<file path="config.mk">
export PLATFORM = asap7
export DESIGN_NAME = f7_logic_arbiter
export DESIGN_NICKNAME = d
export VERILOG_FILES = /design/src/rtl/f7_logic_arbiter_pkg.sv /design/src/rtl/f7_logic_arbiter_unit.sv /design/src/rtl/f7_logic_arbiter.sv
export SDC_FILE = /design/constraint.sdc
export NUM_CORES = 1
export LEC_CHECK = 0
export BUFFER_PORTS_ARGS = -buffer_cell BUFx2_ASAP7_75t_R
export CAP_MARGIN = 20
export CORE_MARGIN = 1
export CORE_UTILIZATION = 53
export CORNER = BC
export DETAILED_ROUTE_END_ITERATION = 8
export PLACE_DENSITY = 0.81
export SETUP_SLACK_MARGIN = 40.0
export SYNTH_ARGS = -nofsm -noshare
export SYNTH_HDL_FRONTEND = slang
export SYNTH_HIERARCHICAL = 1
export SYNTH_MINIMUM_KEEP_SIZE = 0
export SYNTH_SLANG_ARGS = --single-unit
</file>
<file path="constraint.sdc">
# times in ps, capacitances in fF
create_clock -name clk -period 205 [get_ports clk]
set_clock_uncertainty 15 [all_clocks]
set_input_delay 41 -clock clk [delete_from_list [all_inputs] [get_ports clk]]
set_output_delay 41 -clock clk [all_outputs]
set_load 1 [all_outputs]
</file>
<file path="src/rtl/f7_logic_arbiter_pkg.sv">
// Shared definitions for the two-requester OR/NOR logic arbiter:
// sequencer state encoding and logic-unit op select codes.
package f7_logic_arbiter_pkg;

    // Sequencer states; the unused encoding 2'd3 recovers to IDLE.
    typedef enum logic [1:0] {
        IDLE = 2'd0,
        EXEC = 2'd1,
        RESP = 2'd2
    } state_t;

    // Op select encoding seen by the shared logic unit.
    localparam logic OP_OR  = 1'b0;
    localparam logic OP_NOR = 1'b1;

endpackage

</file>
<file path="src/rtl/f7_logic_arbiter_unit.sv">
// Shared W-bit logic unit: per bit s = sel ? ~(a|b) : (a|b).
// Built from gate primitives so each bit is an explicit OR/NOR pair
// steered by sel through an AND-OR mux.
module f7_logic_unit #(
    parameter int W = 4
) (
    input  logic [W-1:0] a,
    input  logic [W-1:0] b,
    input  logic         sel,
    output wire  [W-1:0] s
);

    wire selN;

    not uSelInv (selN, sel);

    // One OR/NOR cell per bit, selected by sel.
    for (genvar i = 0; i < W; i++) begin : gBit
        wire orBit;
        wire norBit;
        wire orPick;
        wire norPick;

        or  uOr      (orBit,   a[i],   b[i]);
        nor uNor     (norBit,  a[i],   b[i]);
        and uOrPick  (orPick,  orBit,  selN);
        and uNorPick (norPick, norBit, sel);
        or  uMux     (s[i],    orPick, norPick);
    end

endmodule

</file>
<file path="src/rtl/f7_logic_arbiter.sv">
// Round-robin arbiter sharing one OR/NOR logic unit between two
// requesters. A three-state sequencer latches the granted operands,
// computes for one cycle, then holds the result until it is consumed.
module f7_logic_arbiter
    import f7_logic_arbiter_pkg::*;
#(
    parameter int W     = 4,
    parameter int CNT_W = 8
) (
    input  logic             clk,
    input  logic             rst,
    input  logic             req0_valid,
    output logic             req0_ready,
    input  logic [W-1:0]     req0_a,
    input  logic [W-1:0]     req0_b,
    input  logic             req0_sel,
    input  logic             req1_valid,
    output logic             req1_ready,
    input  logic [W-1:0]     req1_a,
    input  logic [W-1:0]     req1_b,
    input  logic             req1_sel,
    output logic             rsp_valid,
    input  logic             rsp_ready,
    output logic [W-1:0]     rsp_data,
    output logic             rsp_id,
    output logic [CNT_W-1:0] done_count
);

    state_t           state_q;
    state_t           state_d;
    logic             lastGrant_q;
    logic [W-1:0]     opA_q;
    logic [W-1:0]     opB_q;
    logic             opSel_q;
    logic             opId_q;
    logic [W-1:0]     rspData_q;
    logic             rspId_q;
    logic [CNT_W-1:0] doneCount_q;

    logic             grant0;
    logic             grant1;
    logic             accept;
    logic             consume;
    wire  [W-1:0]     unitOut;

    // Round-robin grant: a lone valid always wins; on contention the
    // requester that was not served last goes next.
    always_comb begin
        grant0  = req0_valid & (~req1_valid | lastGrant_q);
        grant1  = req1_valid & (~req0_valid | ~lastGrant_q);
        req0_ready = (state_q == IDLE) & grant0;
        req1_ready = (state_q == IDLE) & grant1;
        accept  = req0_ready | req1_ready;
        consume = (state_q == RESP) & rsp_ready;
    end

    // Sequencer next state: accept -> compute one cycle -> hold until taken.
    always_comb begin
        state_d = state_q;
        case (state_q)
            IDLE:    if (accept)  state_d = EXEC;
            EXEC:                 state_d = RESP;
            RESP:    if (consume) state_d = IDLE;
            default:              state_d = IDLE;
        endcase
    end

    // Sequencer state register.
    always_ff @(posedge clk) begin
        if (rst) begin
            state_q <= IDLE;
        end else begin
            state_q <= state_d;
        end
    end

    // Operand capture at the accept edge only; later operand changes are ignored.
    always_ff @(posedge clk) begin
        if (rst) begin
            opA_q   <= '0;
            opB_q   <= '0;
            opSel_q <= OP_OR;
            opId_q  <= 1'b0;
        end else if (accept) begin
            opA_q   <= req1_ready ? req1_a   : req0_a;
            opB_q   <= req1_ready ? req1_b   : req0_b;
            opSel_q <= req1_ready ? req1_sel : req0_sel;
            opId_q  <= req1_ready;
        end
    end

    f7_logic_unit #(.W(W)) uUnit (
        .a   (opA_q),
        .b   (opB_q),
        .sel (opSel_q),
        .s   (unitOut)
    );

    // Result capture in EXEC; the result stays frozen through RESP.
    always_ff @(posedge clk) begin
        if (rst) begin
            rspData_q <= '0;
            rspId_q   <= 1'b0;
        end else if (state_q == EXEC) begin
            rspData_q <= unitOut;
            rspId_q   <= opId_q;
        end
    end

    // Response handshake bookkeeping: count deliveries and remember who was served.
    always_ff @(posedge clk) begin
        if (rst) begin
            doneCount_q <= '0;
            lastGrant_q <= 1'b1;
        end else if (consume) begin
            doneCount_q <= doneCount_q + CNT_W'(1);
            lastGrant_q <= rspId_q;
        end
    end

    assign rsp_valid  = (state_q == RESP);
    assign rsp_data   = rspData_q;
    assign rsp_id     = rspId_q;
    assign done_count = doneCount_q;

endmodule
</file>
<file path="asap7_excerpts/config.mk">
# Excerpt of asap7/config.mk
# The design's config.mk overrides what is set with ?=.
export DONT_USE_CELLS          = *x1p*_ASAP7* *xp*_ASAP7*
export DONT_USE_CELLS          += SDF* ICG*
export IO_PLACER_H             ?= M4
export IO_PLACER_V             ?= M5
export MIN_ROUTING_LAYER       ?= M2
export MIN_CLK_ROUTING_LAYER   ?= M4
export MAX_ROUTING_LAYER       ?= M7
</file>
<file path="asap7_excerpts/tech.lef">
# Excerpt of asap7/lef/asap7_tech_1x_201209.lef
LAYER M2
  TYPE ROUTING ;
  DIRECTION HORIZONTAL ;
  WIDTH 0.018 ;
  PITCH 0.045 0.036 ;
END M2
LAYER M3
  TYPE ROUTING ;
  DIRECTION VERTICAL ;
  PITCH 0.036 ;
  WIDTH 0.018 ;
END M3
LAYER M4
  TYPE ROUTING ;
  DIRECTION HORIZONTAL ;
  PITCH 0.048 ;
  WIDTH 0.024 ;
END M4
LAYER M5
  TYPE ROUTING ;
  DIRECTION VERTICAL ;
  PITCH 0.048 ;
  WIDTH 0.024 ;
END M5
LAYER M6
  TYPE ROUTING ;
  DIRECTION HORIZONTAL ;
  PITCH 0.064 ;
  WIDTH 0.032 ;
END M6
LAYER M7
  TYPE ROUTING ;
  DIRECTION VERTICAL ;
  PITCH 0.064 ;
  WIDTH 0.032 ;
  TYPE ROUTING ;
  DIRECTION VERTICAL ;
END M7
# Excerpt of asap7/lef/asap7sc7p5t_28_R_1x_220121a.lef
SITE asap7sc7p5t
  CLASS CORE ;
  SIZE 0.054 BY 0.270 ;
END asap7sc7p5t
</file>
<file path="asap7_excerpts/setRC.tcl">
# Excerpt of asap7/setRC.tcl
# kohm/um and fF/um, for estimates until the routed wires are extracted.
set_layer_rc -layer M2 -resistance 4.62311E-02 -capacitance 1.84542E-01
set_layer_rc -layer M3 -resistance 3.63251E-02 -capacitance 1.53955E-01
set_layer_rc -layer M4 -resistance 2.03083E-02 -capacitance 1.89434E-01
set_layer_rc -layer M5 -resistance 1.93005E-02 -capacitance 1.71593E-01
set_layer_rc -layer M6 -resistance 1.18619E-02 -capacitance 1.76146E-01
set_layer_rc -layer M7 -resistance 1.25311E-02 -capacitance 1.47030E-01
set_wire_rc -signal -resistance 3.23151E-02 -capacitance 1.73323E-01
set_wire_rc -clock -resistance 5.13971E-02 -capacitance 1.44549E-01
</file>
<file path="asap7_excerpts/cells.lib">
/* An excerpt, not the whole library; the values are those that the flow read. Cells: for some kinds
   of gate, the type with the most total area after synthesis (run 1). It also covers part of the
   worst setup path after layout (run 1). Some of that path's arcs have their delay table, in full.
   Further tables are examples, with their first few index points only. All files have the units and
   conditions of the first. Other cells, attributes and tables are omitted. */
/* asap7/lib/NLDM/asap7sc7p5t_AO_RVT_FF_nldm_211120.lib.gz */
library (asap7sc7p5t_AO_RVT_FF_nldm_211120) {
  delay_model : table_lookup;
  capacitive_load_unit (1,ff);
  leakage_power_unit : "1pW";
  time_unit : "1ps";
  voltage_unit : "1V";
  nom_temperature : 0;
  nom_voltage : 0.77;
  operating_conditions (PVT_0P77V_0C) {
    process : 1;
    temperature : 0;
    voltage : 0.77;
  }
  cell (AO221x1_ASAP7_75t_R) {
    area : 0.1458;
    leakage_power () {
      value : 77.6341;
    }
    pin (Y) {
      direction : output;
      function : "(A1 * A2) + (B1 * B2) + (C)";
      max_capacitance : 46.08;
    }
    pin (A1) {
      direction : input;
      capacitance : 0.524398;
    }
    pin (A2) {
      direction : input;
      capacitance : 0.490212;
    }
    pin (B1) {
      direction : input;
      capacitance : 0.570435;
    }
    pin (B2) {
      direction : input;
      capacitance : 0.537586;
    }
    pin (C) {
      direction : input;
      capacitance : 0.534412;
    }
  }
}
/* asap7/lib/NLDM/asap7sc7p5t_INVBUF_RVT_FF_nldm_220122.lib.gz */
library (asap7sc7p5t_INVBUF_RVT_FF_nldm_211120) {
  lu_table_template (delay_template_7x7_x1) {
    variable_1 : input_net_transition;
    variable_2 : total_output_net_capacitance;
  }
  cell (INVx1_ASAP7_75t_R) {
    area : 0.04374;
    leakage_power () {
      value : 32.6162;
    }
    pin (Y) {
      direction : output;
      function : "!A";
      max_capacitance : 46.08;
    }
    pin (A) {
      direction : input;
      capacitance : 0.683716;
    }
  }
  cell (INVx3_ASAP7_75t_R) {
    area : 0.0729;
    pin (Y) {
      direction : output;
      function : "!A";
      max_capacitance : 92.16;
      timing () {
        related_pin : "A";
        timing_sense : negative_unate;
        timing_type : combinational;
        cell_fall (delay_template_7x7_x1) {
          index_1 ("5, 10, 20, 40, 80, 160, 320");
          index_2 ("1.44, 2.88, 5.76, 11.52, 23.04, 46.08, 92.16");
          values ( \
            "3.94595, 5.15738, 7.41293, 11.901, 20.8236, 38.685, 74.3975", \
            "4.88319, 6.47355, 8.99894, 13.435, 22.4194, 40.3153, 75.9561", \
            "6.05869, 8.23703, 11.5694, 16.7122, 25.6521, 43.4184, 79.0566", \
            "7.5174, 10.3766, 14.8628, 21.7159, 32.1808, 49.7489, 85.6011", \
            "9.16174, 12.9761, 18.9832, 28.1473, 41.9186, 62.8259, 98.5197", \
            "10.7417, 15.8353, 23.78, 36.1412, 54.7289, 82.2742, 124.39", \
            "11.5176, 18.3699, 29.0326, 45.4385, 70.5542, 107.662, 162.674" \
          );
        }
      }
    }
    pin (A) {
      direction : input;
      capacitance : 1.95945;
    }
  }
}
/* asap7/lib/NLDM/asap7sc7p5t_OA_RVT_FF_nldm_211120.lib.gz */
library (asap7sc7p5t_OA_RVT_FF_nldm_211120) {
  power_lut_template (power_template_7x7_x1) {
    variable_1 : input_transition_time;
    variable_2 : total_output_net_capacitance;
  }
  cell (OA211x2_ASAP7_75t_R) {
    area : 0.11664;
    leakage_power () {
      value : 109.87;
    }
    pin (Y) {
      direction : output;
      function : "(A1 * B * C) + (A2 * B * C)";
      max_capacitance : 92.16;
      internal_power () {
        related_pin : "C";
        when : "(!A1 * A2 * B)";
        rise_power (power_template_7x7_x1) {
          index_1 ("5, 10");
          index_2 ("1.44, 2.88, 5.76");
          values ( \
            "0.241871, 0.248194, 0.257926", \
            "0.239628, 0.245737, 0.255553" \
          );
        }
      }
    }
    pin (A1) {
      direction : input;
      capacitance : 0.541166;
    }
    pin (A2) {
      direction : input;
      capacitance : 0.570419;
    }
    pin (B) {
      direction : input;
      capacitance : 0.437017;
    }
    pin (C) {
      direction : input;
      capacitance : 0.447261;
    }
  }
}
/* asap7/lib/NLDM/asap7sc7p5t_SIMPLE_RVT_FF_nldm_211120.lib.gz */
library (asap7sc7p5t_SIMPLE_RVT_FF_nldm_250407) {
  cell (AND3x1_ASAP7_75t_R) {
    area : 0.08748;
    cell_leakage_power : 64.4823;
    leakage_power () {
      value : 64.4823;
    }
    pin (Y) {
      direction : output;
      function : "(A * B * C)";
      max_capacitance : 46.08;
    }
    pin (A) {
      direction : input;
      capacitance : 0.653322;
    }
    pin (B) {
      direction : input;
      capacitance : 0.612447;
    }
    pin (C) {
      direction : input;
      capacitance : 0.645417;
    }
  }
}
/* asap7/lib/NLDM/asap7sc7p5t_SEQ_RVT_FF_nldm_220123.lib */
library (asap7sc7p5t_SEQ_RVT_FF_nldm_220123) {
  lu_table_template (delay_template_7x7) {
    variable_1 : input_net_transition;
    variable_2 : total_output_net_capacitance;
  }
  power_lut_template (passive_power_template_7x1) {
    variable_1 : input_transition_time;
  }
  cell (DFFHQNx1_ASAP7_75t_R) {
    area : 0.2916;
    leakage_power () {
      value : 150.698;
    }
    pin (QN) {
      direction : output;
      function : "IQN";
      max_capacitance : 46.08;
    }
    pin (CLK) {
      direction : input;
      capacitance : 0.52201;
      internal_power () {
        when : "(!D * !QN)";
        fall_power (passive_power_template_7x1) {
          index_1 ("5, 10, 20");
          values ( \
            "0.729938, 0.724046, 0.718802" \
          );
        }
      }
    }
    pin (D) {
      direction : input;
      capacitance : 0.62135;
    }
    ff (IQN,IQNN) {
      clocked_on : "CLK";
      next_state : "!D";
    }
  }
  cell (DFFHQNx2_ASAP7_75t_R) {
    area : 0.30618;
    pin (QN) {
      direction : output;
      function : "IQN";
      max_capacitance : 92.16;
      timing () {
        related_pin : "CLK";
        timing_sense : non_unate;
        timing_type : rising_edge;
        cell_fall (delay_template_7x7) {
          index_1 ("5, 10, 20, 40, 80, 160, 320");
          index_2 ("1.44, 2.88, 5.76, 11.52, 23.04, 46.08, 92.16");
          values ( \
            "39.9083, 43.9944, 50.5164, 60.307, 76.102, 104.324, 158.391", \
            "41.4538, 45.5373, 52.0612, 61.8517, 77.669, 105.848, 159.919", \
            "44.188, 48.2708, 54.794, 64.5851, 80.403, 108.583, 162.654", \
            "48.1432, 52.2227, 58.7419, 68.5314, 84.3531, 112.534, 166.609", \
            "53.3144, 57.3981, 63.9267, 73.7042, 89.5405, 117.754, 171.809", \
            "59.9845, 64.0592, 70.5744, 80.354, 96.1821, 124.364, 178.501", \
            "68.22, 72.2877, 78.7983, 88.5969, 104.403, 132.608, 186.727" \
          );
        }
      }
    }
    pin (CLK) {
      direction : input;
      capacitance : 0.521959;
    }
    pin (D) {
      direction : input;
      capacitance : 0.621553;
    }
    ff (IQN,IQNN) {
      clocked_on : "CLK";
      next_state : "!D";
    }
  }
}
</file>
## Word-level counts from Yosys, hierarchy flattened

Cells that the tools add are included.

| cells by class | value |
|---|---|
| multiplexer cells | 6 |
| equal/unequal tests | 4 |
| reductions and logical operators | 2 |
| bitwise operators | 32 |
| $add $sub $neg | 1 |

Operators by type and width:

| operator | number |
|---|---|
| $and A1 B1 Y1 | 13 |
| $or A1 B1 Y1 | 11 |
| $add A8 B1 Y8 const B | 1 |
| $mux W4 | 2 |
| $not A1 Y1 | 8 |
| $pmux W2 S3 | 1 |
| $mux W2 | 2 |
| $eq A2 B1 Y1 const B | 1 |
| $eq A2 B2 Y1 const B | 1 |
| $logic_not A2 Y1 | 1 |
| $ne A2 B1 Y1 const B | 1 |
| $ne A2 B2 Y1 const B | 1 |
| $reduce_and A2 Y1 | 1 |
| $mux W1 | 1 |

| word-level totals | value |
|---|---|
| word-level logic and storage cells | 54 |
| register bits | 26 |
| output and inout port bits | 16 |
| bits of input ports | 23 |

## Longest topological paths before layout

Gate-level depths: netlist (run 1).

| depth | value |
|---|---|
| word-level depth | 7 |
| gate-level depth with buffers | 7 |
| gate-level depth less buffers | 6 |

## By module

The synthesis (run 1) kept the hierarchy.

Modules (own cells, without submodules):

| module | seq. area each (µm²) | area each (µm²) | times used | cells an instance |
|---|---|---|---|---|
| f7_logic_arbiter | 7.582 | 18.050 | 1 | 142 |
| f7_logic_unit | 0.000 | 1.050 | 1 | 8 |

## Least setup slack after synthesis (run 1)

Ideal clock, no wire load.

| timing | value |
|---|---|
| path kind | reg-to-reg |
| from | register state_q[0] |
| to | register opSel_q |
| slack | 19.7 ps |
| cell stages (with the launch flop) | 7 |
| period minus slack after synthesis | 185.3 ps |
| arrival | 155.1 ps |
| data required time | 174.8 ps |
| library setup time | 15.2 ps |
| path through | DFFHQNx1 > AND2x4 > BUFx3 > NAND3x1 > BUFx2 > AO221x1 > OA211x2 |

| on the way | value |
|---|---|
| cells in the longest elaborated chain, start to end | 3 |

Ends and longest elaborated chain:

| element | line | text |
|---|---|---|
| start, declared | f7_logic_arbiter.sv:29 | `state_t state_q;` |
| start signal, assigned | f7_logic_arbiter.sv:73 | `state_q <= state_d;` |
| $logic_not A2 Y1 (*) | f7_logic_arbiter.sv:51, f7_logic_arbiter.sv:52 |  |
| $and A1 B1 Y1, on equally long branches | f7_logic_arbiter.sv:52, f7_logic_arbiter.sv:51 |  |
| $mux W1 / $or A1 B1 Y1 (equally long branches) | f7_logic_arbiter.sv:87, f7_logic_arbiter.sv:53 |  |
| end signal, assigned | f7_logic_arbiter.sv:87 | `opSel_q <= req1_ready ? req1_sel : req0_sel;` |
| end, declared | f7_logic_arbiter.sv:34 | `logic opSel_q;` |

Every way passes the cells marked *; elsewhere a longest branch is shown, timed or not.
A chain may end at the register's enable or synchronous reset.

## Worst setup path after layout (run 1)

| timing | value |
|---|---|
| from | register state_q[1] |
| to | output port req1_ready |

| on the way | value |
|---|---|
| cells in the longest elaborated chain, start to end | 2 |

Ends and longest elaborated chain:

| element | line | text |
|---|---|---|
| $logic_not A2 Y1 | f7_logic_arbiter.sv:52 | `req1_ready = (state_q == IDLE) & grant1;` |
| $and A1 B1 Y1 | f7_logic_arbiter.sv:52 |  |
| end, declared | f7_logic_arbiter.sv:18 | `output logic req1_ready,` |

Every way passes these cells.

## The excerpt's cells in the synthesized netlist (run 1)

Instances and area:

| cell | number | area (µm²) |
|---|---|---|
| DFFHQNx1 | 26 | 7.582 |
| OA211x2 | 15 | 1.750 |
| AO221x1 | 9 | 1.312 |
| INVx1 | 29 | 1.268 |
| AND3x1 | 12 | 1.050 |
| INVx3 | 1 | 0.073 |
| types not in the excerpt (21) | 58 | 6.065 |
| all cells | 150 | 19.100 |

## Cell delays on the worst setup path of the routed design (run 1)

With extracted wires. A load is pins plus wire; the timer also models wire resistance, so a delay can differ from the table's value at that load.

| launch | value |
|---|---|
| path kind | reg-to-output |
| launch clock arrival | 37.7 ps |

Arc by arc:

| cell | arc | transitions | input wire delay (ps) | slew at the input (ps) | fanout | load (fF) | arc delay (ps) | output arrival (ps) |
|---|---|---|---|---|---|---|---|---|
| DFFHQNx2 | CLK to QN | rise to fall | 0.0 | 33.2 | 2 | 2.35 | 49.3 | 87.0 |
| AND2x4 | A to Y | fall to fall | 0.3 | 19.2 | 3 | 3.24 | 19.2 | 106.5 |
| OA21x2 | B to Y | fall to fall | 0.3 | 8.0 | 1 | 2.40 | 14.8 | 121.6 |
| NAND2x2 | B to Y | fall to rise | 0.2 | 10.9 | 2 | 2.91 | 10.3 | 132.1 |
| INVx3 | A to Y | rise to fall | 0.2 | 14.6 | 5 | 3.84 | 7.9 | 140.2 |
| BUFx3 | A to Y | fall to fall | 0.8 | 10.9 | 1 | 1.20 | 13.8 | 154.8 |

| end of the path | value |
|---|---|
| arrival | 155.0 ps |
| data required time | 149.0 ps |
| slack | -6.0 ps |

==> results of run 1 <==
-- per-stage QoR --
stage	cells	cell area, um2	total power [mW]
CTS	257	25.9	0.437
detailed placement	231	23.2	0.345
global placement	231	23.2	0.343
finish	269	27.6	0.453
floorplan	150	19.1	0.319
global route	269	27.6	0.465
-- sequential cells by signal (all words and copies together) (netlist names) --
register / count
rsp_data: 4
done_count: 8
opSel_q: 1
lastGrant_q: 1
opId_q: 1
opA_q: 4
rsp_id: 1
state_q: 2
opB_q: 4
-- power by group through the flow --
stage	registers [mW]	clock network (mW)	logic (mW)
2_1_floorplan	0.224	0	0.0943
3_3_place_gp	0.225	0	0.117
3_5_place_dp	0.225	0	0.119
4_1_cts	0.217	0.0842	0.136
5_1_grt	0.218	0.0906	0.156
6_report	0.217	0.0852	0.150
-- cell families after synthesis --
kind of cell,synth area share (%)
AOI/OAI and AO/OA,24.6
and+or+nand+nor,21.1
buffers and inverters,10.2
DFF,39.7
xor gates and xnor gates,4.50
-- how the worst max path moves through the flow --
| stage | end | start | cells after the start | slack (ps) |
|---|---|---|---|---|
| after global placement | req1_ready | state_q[1] | 5 | 21 |
| final | req1_ready | state_q[1] | 5 | -6 |
| after floorplan | opA_q[0] | state_q[0] | 7 | 21 |
| after CTS | req0_ready | state_q[1] | 5 | -3 |
| after global routing | req1_ready | state_q[1] | 5 | -11 |
| after detailed placement | opA_q[3] | state_q[1] | 6 | 16 |
-- layout by cell type (no fill, tap or decap) --
cell and instances:
OR3x2 1, NAND2x1 3, INVx4 1, DFFHQNx1 22, INVx3 1, AND5x2 1, OR4x1 1, NOR2x1 6
AND3x1 12, BUFx4f 1, AND2x2 3, DFFHQNx2 4, OA211x2 15, AOI21x1 1, AO221x1 9, XNOR2x1 4
NAND3x2 1, AO21x1 10, AND2x4 2, BUFx3 45, OR5x1 2, XNOR2x2 1, OR3x1 3, BUFx2 32
NOR3x1 1, OA21x2 4, NAND2x2 2, AND4x1 1, INVx2 6, OAI21x1 2, AND5x1 2, BUFx6f 6
INVx1 22
-- cells in the mapped netlist (all sizes together) --
cell type | number | area [um2]
INV | 30 | 1.34
DFFHQN | 26 | 7.58
OA211 | 15 | 1.75
AND3 | 12 | 1.05
AO21 | 10 | 0.875
AO221 | 9 | 1.31
BUF | 7 | 0.598
NOR2 | 6 | 0.525
AND2 | 5 | 0.496
NAND2 | 5 | 0.496
XNOR2 | 5 | 0.860
OA21 | 4 | 0.408
OR3 | 4 | 0.350
AND5 | 3 | 0.350
OAI21 | 2 | 0.233
OR5 | 2 | 0.233
AND4 | 1 | 0.102
AOI21 | 1 | 0.117
NAND3 | 1 | 0.160
NOR3 | 1 | 0.160
OR4 | 1 | 0.102
-- area by class of cell --
class	count	area (um2)	share of cell area, %
sequential	26	7.64	27.7
inverter	30	1.47	5.33
clock buffer	4	0.292	1.06
tap	42	1.22	4.44
timing repair buffer	80	6.97	25.2
multi-input combinational	87	10.0	36.3
-- metal layers --
metal  track usage (%)  share of wire, %  vias up
M1                   -                 -      669
M2                17.8                34      925
M3                17.2                51      143
M4                2.26                11       29
M5                3.36               3.9        0
M6                   0                 0        0
M7                   0                 0        -
-- what timing repair did --
action,in CTS,in global routing
gates resized for setup,19,21
setup endpoints to repair,25,32
hold buffers,1,0
hold endpoints to repair,1,0
gates cloned,1,0
pin swaps,6,8
setup buffers,20,12
-- worst register-to-register path: stages, from the launching register on --
cell,delay [ps]
DFFHQNx2,49
AND2x4,19
OA21x2,15
NAND2x2,11
INVx3,8
BUFx3,14
BUFx6f,13
AO221x1,22
OA211x2,25
==> reports/metrics.yaml, run 1 <==
sw_frac_of_total_pct: 28.6
cts-root-buf: "BUFx2"
hold_slack_ps: 6.34
arrival_ps: 155
area_growth_syn_to_layout_pct: 44.6
pin_count: 39
seq_power_share_pct: 48.0
synth_area_um2: 19.1
power_leakage_nw: 19.7
r2r_start: "state_q[1]"
p_int_mw: 0.323
slowest_stage: "DFFHQNx2"
rr_endpoint: "opA_q[3]"
worstPathRequired_ps: 149
drv_slew: 0
critPathMaxFanout: 5
initialDrtViolationCount: 50
cts_made_buffers: 3
fin_ws_ps: -5.96
fill_cells: 157
clkPwrFrac_pct: 18.8
synth_fp_nets: 173
hold_depth: 2
die_w_um: 8.00
tns_ps: -10.8
fin_util_pct: 82.0
endpoint_kind: "primary output"
first_pass_iters: 3
grt.total_usage_pct: 8.33
routabilityCongestion: 0.488
rrSetupSlack_ps: 12
reg2reg_depth: 8
die_h_um: 8.00
synth_cells: 150
antenna_cells: 0
core.rowCount: 21
die_area_um2: 64.0
finalSetupViolations: 2
violations: "setup timing"
ys_seq_area_share_pct: 39.7
wirelength_um: 486
cap_violations: 0
grt-ovfl-total: 0
core-area_um2: 33.7
grt_pass1_vias: 1628
place_ws_ps: 16.5
h-tree-depth: 1
crit_buf_inv: 2
criticalPathCategory: "flip-flop to primary output"
clkTransAtPathRegs_ps: 33
rsz0062_at_grt: "yes"
wl_m4_um: 54
final_nets: 251
synth.avg_cell_area_um2: 0.127
peakVddDrop_v: 0.00528
start_util_pct: 56.7
wl_m2_um: 166
grt_pass1_wl_um: 717
min_from: "req1_b[0]"
status: "finished, violations left"
max_slew_margin_pct: 84.6
power.switching_mw: 0.130
hold_viol_final: 0
wl_per_cell_um: 1.81
hold_path_end: "opB_q[0]"
combPwrFrac_pct: 33.2
cts_tree: "done"
tightest_slew_ps: 49.3
drc_errors: 0
cts_sinks: 26
numPortBuffers: 38
min_path_type: "input pin to flip-flop"
final.min_clock_period_ps: 211
hpwl_um: 301
vias: 1766
path_cells: "AND2x4, OA21x2, NAND2x2, INVx3, BUFx3"
cp_slowest_stage_delay_ps: 49
p_per_area_nw_per_um2: 16400
routed_via_density: 6.57
m3WireLength_um: 246
ys_warn_count: 33
cts_buffer_depth: 2
yosys_register_bits: 26
drive_gt1_share_pct: 55.5
clock_latency_ps: 38
timing.fmax_ghz: 4.74
synth_cell_type_count: 27
grt_max_degree: 17
critPathTopFamily: "flip-flops"
ant_nets: 0
start_kind: "flip-flop"
fin_crit_sh_pct: 103
No activity file was read; power rests on OpenSTA's default activity.
==> inputs of run 2 (changes only) <==
--- a/config.mk
+++ b/config.mk
@@ -18,3 +18,4 @@
 export SYNTH_HIERARCHICAL = 1
 export SYNTH_MINIMUM_KEEP_SIZE = 0
 export SYNTH_SLANG_ARGS = --single-unit
+export TNS_END_PERCENT = 1
==> run 2 against run 1 <==
Compared with the run above:
- the flow still finishes with violations (setup timing)
- cell area is 11% lower
- total power is 6.3% lower
- first-iteration DRC count is 22% higher
==> reports/metrics.yaml, run 2 (synthesized netlist as in run 1, its figures left out) <==
status: "finished, violations left"
violations: "setup timing"
p_int_mw: 0.304
seq_power_share_pct: 51.2
start_kind: "flip-flop"
final.min_clock_period_ps: 206
cts_buffer_depth: 2
cts_made_buffers: 3
die_area_um2: 64.0
clock_latency_ps: 36
clkTransAtPathRegs_ps: 30
core-area_um2: 33.7
final_nets: 224
layout_common_cells: "BUFx2 (31), INVx1 (23), DFFHQNx1 (23), BUFx3 (23), OA211x2 (15)"
critPathMaxFanout: 3
cts-root-buf: "BUFx2"
p_per_area_nw_per_um2: 17300
rrSetupSlack_ps: 24
fin_crit_sh_pct: 100
grt-ovfl-total: 0
arrival_ps: 150
sw_frac_of_total_pct: 28.2
antenna_cells: 0
core.rowCount: 21
endpoint_kind: "primary output"
fill_cells: 182
ant_nets: 0
cap_violations: 0
area_growth_syn_to_layout_pct: 28.6
grt_pass1_wl_um: 638
hold_viol_final: 0
timing.fmax_ghz: 4.86
wl_per_cell_um: 1.59
drv_slew: 0
place_ws_ps: 18.3
initialDrtViolationCount: 61
tightest_slew_ps: 49.7
h-tree-depth: 1
wirelength_um: 384
grt_max_degree: 17
layout.area.seq_um2: 7.63
drive_gt1_share_pct: 47.2
drc_errors: 0
fin_ws_ps: -0.761
cts_sinks: 26
min_path_type: "input pin to flip-flop"
combPwrFrac_pct: 31.2
cts_tree: "done"
power_leakage_nw: 15.6
power.switching_mw: 0.120
criticalPathCategory: "flip-flop to primary output"
routabilityCongestion: 0.495
multi_input_area_um2: 9.72
vias: 1570
max_slew_margin_pct: 84.5
rsz0062_at_grt: "yes"
start_util_pct: 56.7
place_area_um2: 23.1
first_pass_iters: 4
numPortBuffers: 38
finalSetupViolations: 1
pin_count: 39
routed_via_density: 6.51
stdcell_area_um2: 24.6
tns_ps: -0.761
hpwl_um: 291
die_h_um: 8.00
peakVddDrop_v: 0.00527
largest_reg_flops: 8
worstPathRequired_ps: 149
final_common_cell: "BUFx2"
die_w_um: 8.00
clkPwrFrac_pct: 17.7
grt_pass1_vias: 1480
grt.total_usage_pct: 7.40
run 2: path summary, 6_finish.rpt:
kind | startpoint | cells past startpoint | to
worst max-delay path | state_q[1] | 5 | req1_ready
worst min-delay path | req1_a[1] | 2 | opA_q[1]
worst max register to register | state_q[1] | 7 | opB_q[0]
worst min register to register | done_count[3] | 2 | done_count[3]
run 2: power groups by stage:
| stage | registers [mW] | clock network [mW] | logic (mW) |
|---|---|---|---|
| after floorplan | 0.224 | 0 | 0.0943 |
| after global placement | 0.225 | 0 | 0.117 |
| after detailed placement | 0.225 | 0 | 0.118 |
| after CTS | 0.217 | 0.0759 | 0.127 |
| after global routing | 0.218 | 0.0797 | 0.138 |
| final | 0.217 | 0.0748 | 0.132 |
run 2: cell type report:
| class | count | area share [%] |
|---|---|---|
| repair buffers | 53 | 17.7 |
| flip-flops and latches | 26 | 31.0 |
| clock buffers | 3 | 0.890 |
| well taps | 42 | 4.99 |
| multi-input cells | 87 | 39.6 |
| inverters | 30 | 5.82 |
run 2: routing by layer:
layer	track usage (%)	routed length, um	vias up	part of all wire, %
M4	2.51	36	31	9.4
M6	0	0	0	0
M1	-	-	615	-
M5	3.42	26	0	6.8
M7	0	0	-	0
M3	14.9	189	100	49
M2	15.4	131	824	34
run 2: stage by stage:
step | utilization [%] | total power [mW] | hold WS, ps | instances
floorplan | - | 0.319 | 20.7 | 150
global placement | 68.6 | 0.342 | 32.9 | 230
detailed placement | 68.6 | 0.343 | 33.2 | 230
CTS | 71.2 | 0.419 | 7.15 | 239
global route | 72.9 | 0.435 | 5.48 | 241
finish | 72.9 | 0.424 | 7.11 | 241
run 2: repair_timing:
item	CTS	global route
endpoints found under the setup margin	24	31
pin swaps	2	18
hold buffers	1	0
gates cloned	0	0
resized for setup	2	24
hold endpoints to repair	1	0
setup buffers	5	2
run 2: critical path: stages, from the launching register on:
cell and delay, ps:
DFFHQNx1 45, AND2x4 21, OA21x2 16, NAND2x2 10, INVx3 7, BUFx3 13
==> inputs of run 3 (changes only) <==
--- a/config.mk
+++ b/config.mk
@@ -7,11 +7,13 @@
 export LEC_CHECK = 0
 export BUFFER_PORTS_ARGS = -buffer_cell BUFx2_ASAP7_75t_R
 export CAP_MARGIN = 20
+export CELL_PAD_IN_SITES_DETAIL_PLACEMENT = 0
+export CELL_PAD_IN_SITES_GLOBAL_PLACEMENT = 1
 export CORE_MARGIN = 1
-export CORE_UTILIZATION = 53
+export CORE_UTILIZATION = 41
 export CORNER = BC
 export DETAILED_ROUTE_END_ITERATION = 8
-export PLACE_DENSITY = 0.81
+export PLACE_DENSITY_LB_ADDON = 0.1
 export SETUP_SLACK_MARGIN = 40.0
 export SYNTH_ARGS = -nofsm -noshare
 export SYNTH_HDL_FRONTEND = slang
==> run 3 against run 2 <==
Compared with the run above:
- the flow now finishes without violations
- critical path type unchanged
- final cell count grew 2.5%
- worst hold slack lost 2.0 ps
- critical path depth is the same
==> reports/metrics.yaml, run 3 (synthesized netlist as in run 1, its figures left out) <==
cts_made_buffers: 3
pin_count: 39
drv_slew: 0
final_nets: 223
tightest_slew_ps: 50.4
power_leakage_nw: 15.6
core.rowCount: 24
first_pass_iters: 2
wl_per_cell_um: 1.57
routed_via_density: 6.21
core-area_um2: 43.7
grt.total_usage_pct: 6.30
power.switching_mw: 0.124
drc_errors: 0
reg2reg_depth: 9
worstPathRequired_ps: 149
p_per_area_nw_per_um2: 17800
rr_endpoint: "opSel_q"
hold_viol_final: 0
p_int_mw: 0.317
cts_tree: "done"
rsz0062_at_grt: "yes"
wirelength_um: 389
routabilityCongestion: 0.490
peakVddDrop_v: 0.00325
status: "completed"
drive_gt1_share_pct: 47.7
place_area_um2: 23.3
stdcell_area_um2: 24.8
wl_m2_um: 159
grt-ovfl-total: 0
largest_reg_flops: 8
critPathTopFamily: "flip-flops"
clock_latency_ps: 37
finalSetupViolations: 0
cts_sinks: 26
grt_pass1_wl_um: 626
combPwrFrac_pct: 29.9
arrival_ps: 148
hold_slack_ps: 5.13
rrSetupSlack_ps: 6
cts-root-buf: "BUFx2"
setup.worst_path.start: "state_q[1]"
top_layer: "M5"
slowest_stage: "DFFHQNx1"
h-tree-depth: 1
sw_frac_of_total_pct: 28.1
initialDrtViolationCount: 15
numPortBuffers: 38
critPathMaxFanout: 3
tns_ps: 0
start_util_pct: 43.7
endpoint: "req1_ready"
path_cells: "AND2x4, OA21x2, NAND2x2, INVx3, BUFx3"
final_common_cell: "BUFx2"
layout_common_cells: "BUFx2 (31), DFFHQNx1 (23), INVx1 (22)"
final.min_clock_period_ps: 204
clkPwrFrac_pct: 20.8
die_h_um: 8.83
die_w_um: 8.83
endpoint_kind: "primary output"
ant_nets: 0
cap_violations: 0
hpwl_um: 301
vias: 1534
grt_pass1_vias: 1463
antenna_cells: 0
cts_buffer_depth: 2
timing.fmax_ghz: 4.91
criticalPathCategory: "flip-flop to primary output"
min_path_type: "input pin to flip-flop"
wl_m4_um: 31
clkTransAtPathRegs_ps: 33
max_slew_margin_pct: 84.3
grt_max_degree: 18
crit_buf_inv: 2
cp_num_cells: 5
r2r_start: "state_q[1]"
m3WireLength_um: 174
area_growth_syn_to_layout_pct: 30.1
start_kind: "flip-flop"
fin_crit_sh_pct: 99.3
seq_power_share_pct: 49.2
cp_slowest_stage_delay_ps: 46
die_area_um2: 77.9
-- run 3: cell types whose count changed in the layout (fill, tap and decap cells not counted) --
cell	change
BUFx3	-2
BUFx4f	+1
BUFx6f	+1
INVx1	-1
INVx2	+1
-- run 3: layer usage --
layer	GRT usage (%)	up-vias
M7	0	-
M6	0	0
M5	2.95	0
M4	2.39	26
M3	11.8	66
M2	13.6	828
M1	-	614
-- run 3: power by group through the flow --
stage               Clock, mW  Combinational, mW  Sequential (mW)
floorplan                   0             0.0943            0.224
global placement            0              0.119            0.225
detailed placement          0              0.119            0.225
CTS                    0.0932              0.128            0.217
global route           0.0973              0.138            0.218
finish                 0.0918              0.132            0.217
-- run 3: how the worst min path moves through the flow --
stage	start	endpoint	slack, ps	cells after the start
2_1_floorplan	rst	state_q[1]	21	1
3_3_place_gp	done_count[3]	done_count[3]	32	2
3_5_place_dp	done_count[3]	done_count[3]	33	2
4_1_cts	req1_a[2]	opA_q[2]	5	2
5_1_grt	req1_b[3]	opB_q[3]	4	2
6_report	req1_b[3]	opB_q[3]	5	2
-- run 3: area by class of cell --
cell class              instances  area, um2
fillers                       253       18.9
multi-input cells              87       9.72
flip-flops and latches         26       7.63
repair buffers                 52       4.32
inverters                      30       1.44
well taps                      48       1.40
clock buffers                   4      0.335
-- run 3: worst reg2reg max path: cells and delay by family (launching register included) --
kind	cells	stage delay [ps]
flops	1	45
buf+inv	4	45
compound gates	3	64
simple gates	2	31
-- run 3: repair_timing --
item,CTS,global route
endpoints found under the hold margin,1,0
hold buffers,1,0
setup endpoints to repair,25,30
gates cloned,0,0
pin swaps,11,26
setup buffers,4,2
resized for setup,19,10
-- run 3: stage by stage --
| stage | worst slack (ps) | power, mW | instances | util [%] |
|---|---|---|---|---|
| 6_report | 1.37 | 0.441 | 247 | 56.8 |
| 5_1_grt | -4.02 | 0.453 | 247 | 56.8 |
| 4_1_cts | -4.66 | 0.439 | 245 | 55.9 |
| 3_5_place_dp | 21.1 | 0.344 | 236 | 53.2 |
| 3_3_place_gp | 20.5 | 0.344 | 236 | 53.2 |
| 2_1_floorplan | 20.9 | 0.319 | 150 | - |
